### src/rtl/datapath_if.sv
// datapath_if: control-unit and memory bus of the MiniSRC datapath
//   master : control unit / testbench side (drives controls and memory read data)
//   slave  : datapath side (drives memory address/data and condition flags)
interface datapath_if;
   logic [31:0] iMemData;
   logic [31:0] oMemAddr;
   logic [31:0] oMemData;
   logic        iPC_nRst;
   logic        iPC_en;
   logic        iPC_jmp;
   logic        iPC_loadRA;
   logic        iPC_loadImm;
   logic        iRF_Write;
   logic [3:0]  iRF_AddrA;
   logic [3:0]  iRF_AddrB;
   logic [3:0]  iRF_AddrC;
   logic        iRWB_en;
   logic [3:0]  iALU_Ctrl;
   logic        iRA_en;
   logic        iRB_en;
   logic        iRZH_en;
   logic        iRZL_en;
   logic        iRAS_en;
   logic        iMUX_BIS;
   logic        iMUX_RZHS;
   logic        iMUX_WBM;
   logic        iMUX_WBP;
   logic        iMUX_MAP;
   logic        iMUX_ASS;
   logic [31:0] iImm32;
   logic        oJ_zero;
   logic        oJ_nZero;
   logic        oJ_pos;
   logic        oJ_neg;
   logic        oALU_zero;
   logic        oALU_neg;

   modport master (
      output iMemData, iPC_nRst, iPC_en, iPC_jmp, iPC_loadRA, iPC_loadImm,
             iRF_Write, iRF_AddrA, iRF_AddrB, iRF_AddrC, iRWB_en, iALU_Ctrl,
             iRA_en, iRB_en, iRZH_en, iRZL_en, iRAS_en,
             iMUX_BIS, iMUX_RZHS, iMUX_WBM, iMUX_WBP, iMUX_MAP, iMUX_ASS, iImm32,
      input  oMemAddr, oMemData, oJ_zero, oJ_nZero, oJ_pos, oJ_neg,
             oALU_zero, oALU_neg
   );

   modport slave (
      input  iMemData, iPC_nRst, iPC_en, iPC_jmp, iPC_loadRA, iPC_loadImm,
             iRF_Write, iRF_AddrA, iRF_AddrB, iRF_AddrC, iRWB_en, iALU_Ctrl,
             iRA_en, iRB_en, iRZH_en, iRZL_en, iRAS_en,
             iMUX_BIS, iMUX_RZHS, iMUX_WBM, iMUX_WBP, iMUX_MAP, iMUX_ASS, iImm32,
      output oMemAddr, oMemData, oJ_zero, oJ_nZero, oJ_pos, oJ_neg,
             oALU_zero, oALU_neg
   );
endinterface

### src/rtl/datapath.sv
// datapath: MiniSRC register-transfer datapath (PC, 16x32 RF, RA/RB, ALU, RZH/RZL, RAS, RWB)
//   iClk : rising-edge clock
//   nRst : asynchronous active-high reset, clears all state
//   bus  : datapath_if.slave -- control enables/selects/opcode, immediate, memory
//          read data in; memory address/write data and branch/ALU flags out
//   Optional MUL/DIV (opcodes 9/10) built only when DATAPATH_MULDIV_EN is defined;
//   otherwise those opcodes yield zero.
module datapath (
   input  logic      iClk,
   input  logic      nRst,
   datapath_if.slave bus
);
   logic [31:0] rf [16];
   logic [31:0] pc, ra, rb, rzh, rzl, ras, rwb;
   logic [31:0] rd_a, rd_b, rz, alu_hi, alu_lo;
   logic [63:0] dbl, ror_w, rol_w;
   logic [4:0]  sh;

   assign rd_a  = rf[bus.iRF_AddrA];
   assign rd_b  = rf[bus.iRF_AddrB];
   assign rz    = bus.iMUX_RZHS ? rzh : rzl;
   assign sh    = rb[4:0];
   // rotates take the matching half of RA concatenated with itself
   assign dbl   = {ra, ra};
   assign ror_w = dbl >> sh;
   assign rol_w = dbl << sh;

`ifdef DATAPATH_MULDIV_EN
   logic [63:0]        prod;
   logic [31:0]        dvs;
   logic signed [31:0] quo_s, rem_s;
   logic [31:0]        quo, rem;
   assign prod  = $signed({{32{ra[31]}}, ra}) * $signed({{32{rb[31]}}, rb});
   // divisor forced to 1 for RB=0 and RB=-1 so the raw divider never sees
   // divide-by-zero or the MIN/-1 overflow; those cases are muxed in below
   assign dvs   = (rb == '0 || rb == '1) ? 32'd1 : rb;
   assign quo_s = $signed(ra) / $signed(dvs);
   assign rem_s = $signed(ra) % $signed(dvs);
   assign quo   = rb == '0 ? '1 : rb == '1 ? 32'd0 - ra : quo_s;
   assign rem   = rb == '0 ? ra : rb == '1 ? 32'd0 : rem_s;
`endif

   always_comb begin
      alu_hi = '0;
      alu_lo = '0;
      case (bus.iALU_Ctrl)
         4'd0:  alu_lo = ra + rb;
         4'd1:  alu_lo = ra - rb;
         4'd2:  alu_lo = ra & rb;
         4'd3:  alu_lo = ra | rb;
         4'd4:  alu_lo = ra >> sh;
         4'd5:  alu_lo = $signed(ra) >>> sh;
         4'd6:  alu_lo = ra << sh;
         4'd7:  alu_lo = ror_w[31:0];
         4'd8:  alu_lo = rol_w[63:32];
`ifdef DATAPATH_MULDIV_EN
         4'd9:  {alu_hi, alu_lo} = prod;
         4'd10: {alu_hi, alu_lo} = {rem, quo};
`endif
         4'd11: alu_lo = 32'd0 - rb;
         4'd12: alu_lo = ~rb;
         4'd13: alu_lo = ra;
         4'd14: alu_lo = rb;
         default: alu_lo = '0;
      endcase
   end

   always_ff @(posedge iClk or posedge nRst) begin
      if (nRst) begin
         rf  <= '{default: '0};
         pc  <= '0;
         ra  <= '0;
         rb  <= '0;
         rzh <= '0;
         rzl <= '0;
         ras <= '0;
         rwb <= '0;
      end else begin
         if (bus.iRF_Write) rf[bus.iRF_AddrC] <= rwb;
         if (bus.iRA_en)    ra  <= rd_a;
         if (bus.iRB_en)    rb  <= bus.iMUX_BIS ? bus.iImm32 : rd_b;
         if (bus.iRZH_en)   rzh <= alu_hi;
         if (bus.iRZL_en)   rzl <= alu_lo;
         if (bus.iRAS_en)   ras <= rz;
         if (bus.iRWB_en)
            rwb <= bus.iMUX_WBM ? bus.iMemData :
                   bus.iMUX_WBP ? pc :
                   bus.iMUX_ASS ? ras : rz;
         // synchronous PC clear overrides every other PC control
         if (!bus.iPC_nRst)
            pc <= '0;
         else if (bus.iPC_en)
            pc <= (bus.iPC_jmp && bus.iPC_loadRA)  ? ra :
                  (bus.iPC_jmp && bus.iPC_loadImm) ? pc + bus.iImm32 : pc + 32'd1;
      end
   end

   assign bus.oMemAddr  = bus.iMUX_MAP ? pc : rzl;
   assign bus.oMemData  = rd_b;
   assign bus.oJ_zero   = ra == '0;
   assign bus.oJ_nZero  = ra != '0;
   assign bus.oJ_neg    = ra[31];
   assign bus.oJ_pos    = ~ra[31] & (ra != '0);
   assign bus.oALU_zero = alu_lo == '0;
   assign bus.oALU_neg  = alu_lo[31];
endmodule

### src/flat_wrapper.sv
// flat-port wrapper written by rule: the top's interface ports become plain ports
module datapath_flat 
  (iClk, nRst, bus_iMemData, bus_iPC_nRst, bus_iPC_en, bus_iPC_jmp, bus_iPC_loadRA, bus_iPC_loadImm, bus_iRF_Write, bus_iRF_AddrA, bus_iRF_AddrB, bus_iRF_AddrC, bus_iRWB_en, bus_iALU_Ctrl, bus_iRA_en, bus_iRB_en, bus_iRZH_en, bus_iRZL_en, bus_iRAS_en, bus_iMUX_BIS, bus_iMUX_RZHS, bus_iMUX_WBM, bus_iMUX_WBP, bus_iMUX_MAP, bus_iMUX_ASS, bus_iImm32, bus_oMemAddr, bus_oMemData, bus_oJ_zero, bus_oJ_nZero, bus_oJ_pos, bus_oJ_neg, bus_oALU_zero, bus_oALU_neg);
  datapath_if bus_i ();
  input  logic iClk;
  input  logic nRst;
  input wire logic [$bits(bus_i.iMemData)-1:0] bus_iMemData;
  input wire logic [$bits(bus_i.iPC_nRst)-1:0] bus_iPC_nRst;
  input wire logic [$bits(bus_i.iPC_en)-1:0] bus_iPC_en;
  input wire logic [$bits(bus_i.iPC_jmp)-1:0] bus_iPC_jmp;
  input wire logic [$bits(bus_i.iPC_loadRA)-1:0] bus_iPC_loadRA;
  input wire logic [$bits(bus_i.iPC_loadImm)-1:0] bus_iPC_loadImm;
  input wire logic [$bits(bus_i.iRF_Write)-1:0] bus_iRF_Write;
  input wire logic [$bits(bus_i.iRF_AddrA)-1:0] bus_iRF_AddrA;
  input wire logic [$bits(bus_i.iRF_AddrB)-1:0] bus_iRF_AddrB;
  input wire logic [$bits(bus_i.iRF_AddrC)-1:0] bus_iRF_AddrC;
  input wire logic [$bits(bus_i.iRWB_en)-1:0] bus_iRWB_en;
  input wire logic [$bits(bus_i.iALU_Ctrl)-1:0] bus_iALU_Ctrl;
  input wire logic [$bits(bus_i.iRA_en)-1:0] bus_iRA_en;
  input wire logic [$bits(bus_i.iRB_en)-1:0] bus_iRB_en;
  input wire logic [$bits(bus_i.iRZH_en)-1:0] bus_iRZH_en;
  input wire logic [$bits(bus_i.iRZL_en)-1:0] bus_iRZL_en;
  input wire logic [$bits(bus_i.iRAS_en)-1:0] bus_iRAS_en;
  input wire logic [$bits(bus_i.iMUX_BIS)-1:0] bus_iMUX_BIS;
  input wire logic [$bits(bus_i.iMUX_RZHS)-1:0] bus_iMUX_RZHS;
  input wire logic [$bits(bus_i.iMUX_WBM)-1:0] bus_iMUX_WBM;
  input wire logic [$bits(bus_i.iMUX_WBP)-1:0] bus_iMUX_WBP;
  input wire logic [$bits(bus_i.iMUX_MAP)-1:0] bus_iMUX_MAP;
  input wire logic [$bits(bus_i.iMUX_ASS)-1:0] bus_iMUX_ASS;
  input wire logic [$bits(bus_i.iImm32)-1:0] bus_iImm32;
  output wire logic [$bits(bus_i.oMemAddr)-1:0] bus_oMemAddr;
  output wire logic [$bits(bus_i.oMemData)-1:0] bus_oMemData;
  output wire logic [$bits(bus_i.oJ_zero)-1:0] bus_oJ_zero;
  output wire logic [$bits(bus_i.oJ_nZero)-1:0] bus_oJ_nZero;
  output wire logic [$bits(bus_i.oJ_pos)-1:0] bus_oJ_pos;
  output wire logic [$bits(bus_i.oJ_neg)-1:0] bus_oJ_neg;
  output wire logic [$bits(bus_i.oALU_zero)-1:0] bus_oALU_zero;
  output wire logic [$bits(bus_i.oALU_neg)-1:0] bus_oALU_neg;
  assign bus_i.iMemData = bus_iMemData;
  assign bus_i.iPC_nRst = bus_iPC_nRst;
  assign bus_i.iPC_en = bus_iPC_en;
  assign bus_i.iPC_jmp = bus_iPC_jmp;
  assign bus_i.iPC_loadRA = bus_iPC_loadRA;
  assign bus_i.iPC_loadImm = bus_iPC_loadImm;
  assign bus_i.iRF_Write = bus_iRF_Write;
  assign bus_i.iRF_AddrA = bus_iRF_AddrA;
  assign bus_i.iRF_AddrB = bus_iRF_AddrB;
  assign bus_i.iRF_AddrC = bus_iRF_AddrC;
  assign bus_i.iRWB_en = bus_iRWB_en;
  assign bus_i.iALU_Ctrl = bus_iALU_Ctrl;
  assign bus_i.iRA_en = bus_iRA_en;
  assign bus_i.iRB_en = bus_iRB_en;
  assign bus_i.iRZH_en = bus_iRZH_en;
  assign bus_i.iRZL_en = bus_iRZL_en;
  assign bus_i.iRAS_en = bus_iRAS_en;
  assign bus_i.iMUX_BIS = bus_iMUX_BIS;
  assign bus_i.iMUX_RZHS = bus_iMUX_RZHS;
  assign bus_i.iMUX_WBM = bus_iMUX_WBM;
  assign bus_i.iMUX_WBP = bus_iMUX_WBP;
  assign bus_i.iMUX_MAP = bus_iMUX_MAP;
  assign bus_i.iMUX_ASS = bus_iMUX_ASS;
  assign bus_i.iImm32 = bus_iImm32;
  assign bus_oMemAddr = bus_i.oMemAddr;
  assign bus_oMemData = bus_i.oMemData;
  assign bus_oJ_zero = bus_i.oJ_zero;
  assign bus_oJ_nZero = bus_i.oJ_nZero;
  assign bus_oJ_pos = bus_i.oJ_pos;
  assign bus_oJ_neg = bus_i.oJ_neg;
  assign bus_oALU_zero = bus_i.oALU_zero;
  assign bus_oALU_neg = bus_i.oALU_neg;
  datapath u_core (.iClk(iClk), .nRst(nRst), .bus(bus_i));
endmodule
### config.mk
export PLATFORM = ihp-sg13g2
export DESIGN_NAME = datapath_flat
export DESIGN_NICKNAME = d
export VERILOG_FILES = /design/src/rtl/datapath_if.sv /design/src/rtl/datapath.sv /design/src/flat_wrapper.sv
export SDC_FILE = /design/constraint.sdc
export NUM_CORES = 2
export LEC_CHECK = 0
export BUFFER_PORTS_ARGS = -buffer_cell sg13g2_buf_2
export CAP_MARGIN = 0
export CORE_UTILIZATION = 40
export CTS_BUF_LIST = sg13g2_buf_4
export DETAILED_ROUTE_END_ITERATION = 8
export HOLD_SLACK_MARGIN = 0.1
export PLACE_DENSITY = 0.58
export SYNTH_ARGS = -nofsm -noshare
export SYNTH_HDL_FRONTEND = slang
export SYNTH_SLANG_ARGS = --single-unit
export TNS_END_PERCENT = 100
### constraint.sdc
create_clock -name iClk -period 14.85 [get_ports iClk]
set_clock_uncertainty 0.05 [all_clocks]
set_input_delay 2.2275 -clock iClk [delete_from_list [all_inputs] [get_ports iClk]]
set_output_delay 2.2275 -clock iClk [all_outputs]
set_load 0.01 [all_outputs]
### Word-level counts from Yosys, hierarchy flattened

Cells that the tools add are included.

* bits in registers: 704
* output and inout bits: 70
* logic and storage cells: 84

* add/sub/neg operators: 5
* $lt $le $gt $ge: 4
* equality and inequality tests: 13
* shifts and indexed selects: 5
* mux-type cells: 20
* bitwise operators: 8
* reductions and logical operators: 7

Operator list (count)
* $bwmux 512: 1
* $mux 32: 15
* $pmux 32 s13: 1
* $bmux 32 s4: 2
* $demux 32 s4: 1
* $add 32x32->32: 2
* $logic_not 32->1: 2
* $shl 64x5->64: 1
* $shr 64x5->32: 1
* $add 32x1->32 const B: 1
* $and 32x32->32: 1
* $not 32->32: 1
* $or 32x32->32: 1
* $reduce_bool 32->1: 1
* $shl 32x5->32: 1
* $shr 32x5->32: 1
* $sshr 32x5->32: 1
* $sub 1x32->32 const A: 1
* $sub 32x32->32: 1
* $eq 4x4->1 const B: 5
* $eq 4x3->1 const B: 4
* $ge 5x5->1 const B: 3
* $not 4->5: 3
* $eq 4x2->1 const B: 2
* other kinds (7): 9

### Logic depth before layout (Yosys ltp)

* depth in word-level cells: 6
* gate-level depth with buffers: 37
* depth with buffers taken out: 26

### Worst setup path before layout

Ideal clock, no wire load.

* kind: input to output
* start: input bus_iALU_Ctrl[2]
* end: output bus_oALU_zero
* arrival time: 5.744 ns
* data required time: 12.573 ns
* slack: 6.828 ns
* cell stages on the path: 34
* path buffers: 8
* cell sequence: buf_8 -> nand2b_1 -> buf_4 -> nor2_2 -> buf_8 -> a221oi_1 -> buf_4 -> o21ai_1 -> nand2b_1 -> a221oi_1 -> o21ai_1 -> buf_1 -> a221oi_1 -> o21ai_1 -> nor2_1 -> a221oi_1 -> buf_2 -> a221oi_1 -> buf_1 -> o21ai_1 -> and4_1 -> a21o_1 -> a22oi_1 -> nor3_2 -> a21oi_1 -> nor4_2 -> a221oi_1 -> a21oi_1 -> o21ai_1 -> buf_2 -> a221oi_1 -> xnor2_1 -> a221oi_1 -> and3_1

RTL lines
* from (decl): line flat_wrapper.sv:18 `input wire logic [$bits(bus_i.iALU_Ctrl)-1:0] bus_iALU_Ctrl;`
* to (decl): line flat_wrapper.sv:37 `output wire logic [$bits(bus_i.oALU_zero)-1:0] bus_oALU_zero;`

==> run summary <==
Clk pwr share = 15.1%
Die Area = 258000 sq um
register area share after synthesis = 38.5%
TNS Setup = 0 ps
RSZ-0062 raised after global routing = no
hold_ws = 270 ps
clk sinks = 704
worst path required time = 12570 ps
WS Path Type = primary input to primary output
vias in the first global route = 41296
Simple-Gate Fraction of Synth Area = 11.5%
cts repair resizes = 0
Sequential Power Share = 53.7%
Die Span X = 508 um
CTS buffer count = 174
Reg clk slew, reported paths = 40 ps
number of antenna violations at the first check in global routing = 3
period utilization = 65.1%
cell with the most instances after synthesis = mux2_1
DRT Pass-1 Iters = 5
tap cells = 0
first-pass GRT wire length = 348000 um
Synth area leader = dfrbpq_1
Pint = 0.00457 W
Switching Fraction = 29.2%
CTS Root Cell = buf_4
clock tree buffer depth = 4
compound-gate portion of the synthesized area = 11.2%
Die H = 508 um
Synth Cell Area = 89600 sq um
ANT nets after route = 0
fin crit period = 9660 ps
Final Setup Violations = 0
DR WL/cell = 45.2 um
largest family of logic cells by synthesized area = multiplexers
setup bufs post-CTS = 0
DP HPWL = 197000 um
Critical Path Most Common Cell = a221oi_1
leakage = 8480 nW
Worst Setup Start Kind = primary input
Clock Latency Late Sink = 670 ps
routed vias = 41517
status = complete, but fails checks
crit-path max FO = 8
drt via density = 7.64
# port buffers = 168
worst-margin pin slew = 1170 ps
Placer Congestion = 0.581
multiplexer share of the synthesized area = 29.5%
H-Tree Depth = 5
top post-synthesis cells by area = dfrbpq_1 39%, mux2_1 16%, mux4_1 14%
Cell variety after synth = 34
total gr overflow = 0
top cell type's share of synthesized area = 38.5%
max_cap viols = 0
final WL = 246000 um
cts hold-fix bufs = 0
max-fanout violation count = 1
Syn Area/Cell = 17.9 sq um
top_reg_cell synth = dfrbpq_1
net count after synthesis = 5098
GRT Total Usage = 11.9%
Hold WC Path Type = flip-flop to flip-flop
I/O pin count = 170
P_sw = 0.00189 W
FP Rows = 124
fin nets = 5475
peak supply drop = 1.33 mV
post-synthesis xor/xnor area fraction = 2.80%
Hold Vio Cnt, Final = 0
synthesized instance count = 4998
Max Freq = 0.103 GHz
Synth warnings = 1
failing checks = fanout limit
Syn-to-layout area delta = 4.78%
DRC errors left = 0
DRT iter0 DRCs = 3455
FF+latch count, synth = 704
Comb pwr share = 31.2%
CP arrival = 7380 ps
CP endpoint kind = primary output
slowest CP cell = a221oi_1
Starting Density = 40.4%
share of layout cells above drive strength 1 = 6.96%
Slew HR = 53.4%
Core Area = 222000 sq um
Power Density = 69.0 nW/um^2
Slew Limit Fails = 0
most instantiated cells after synthesis = 775 x mux2_1, 704 x dfrbpq_1, 567 x buf_1
largest net degree at the start of global routing = 17
Max stage delay on crit path = 360 ps
CTS tree = done
## placed cells by master, fill, tap and decap left out, drive strengths merged, types with 27 or more instances in the layout
master and instances:
buf 1040, mux2 775, dfrbpq 704, nor2 417
a21oi 372, nand2 347, o21ai 340, mux4 324
inv 164, xnor2 148, a22oi 136, a221oi 98
nor2b 82, and2 82, nand2b 80, nand3 77
nor3 55, a21o 50, nand4 29, or2 27
## power groups by stage
stage	combinational, W	sequential [W]	clock [W]
after floorplan	0.00149	0.00348	0
after global placement	0.00197	0.00349	0
after detailed placement	0.00198	0.00350	0
after CTS	0.00199	0.00347	0.000961
after global routing	0.00217	0.00351	0.00105
final	0.00202	0.00348	0.000977
## cell type report
class | instances | area, sq um
multi-input combinational | 3526 | 49300
clock inverter | 58 | 383
clock buffer | 177 | 2570
fill | 13243 | 128000
inverter | 106 | 577
sequential | 704 | 34500
antenna | 1 | 5.44
timing repair buffer | 863 | 6570
## flip-flops by register name (all words and copies together) (netlist names)
register,flops
u_core.rf,512
u_core.ra,32
u_core.rwb,32
u_core.ras,32
u_core.pc,32
u_core.rzl,32
u_core.rb,32
## metrics by stage
stage               setup slack (ps)  utilization (%)  total power [W]  instances  area [sq um]
floorplan                        563                -          0.00496       4998         89600
global placement                5430             41.0          0.00546       5199         90900
detailed placement              5290             41.0          0.00548       5199         90900
CTS                             5280             42.3          0.00643       5434         93800
global route                    4720             42.3          0.00673       5434         93800
finish                          5190             42.3          0.00648       5435         93800
## metal layers
metal	vias to the layer above	global-route usage [%]	wire [um]
Metal5	-	0.156	1200
Metal4	69	0.879	16000
Metal3	1777	19.4	110000
Metal2	20065	28.1	118000
Metal1	19606	-	-
## final timing paths
kind / start / end / slack, ps / depth (start not counted)
setup / recovery: bus_iALU_Ctrl[1] / bus_oALU_zero / 5190 / 30
hold / removal: u_core.ras[24] / u_core.ras[24] / 270 / 1
setup reg to reg: u_core.pc[1] / u_core.pc[30] / 9610 / 26
hold reg to reg: u_core.ras[24] / u_core.ras[24] / 270 / 1
max in group asynchronous: nRst / u_core.rf[416] / 11030 / 11
min in group asynchronous: nRst / u_core.rf[209] / 1840 / 2
## cell families (layout without fill, tap and decap cells)
logic type,after synthesis,count (layout)
xor gates and xnor gates,173,173
and+or+nand+nor,1258,1258
other,0,1
muxes,1099,1099
AOI/OAI and AO/OA,996,996
buffers and inverters,768,1204
DFF,704,704
## critical path, delay by kind of cell
family,cells,cell delay (ps)
xor gates and xnor gates,1,100
AOI/OAI and AO/OA,17,3020
and+or+nand+nor,8,1460
buffers and inverters,4,560
(Power assumes the default switching activity.)
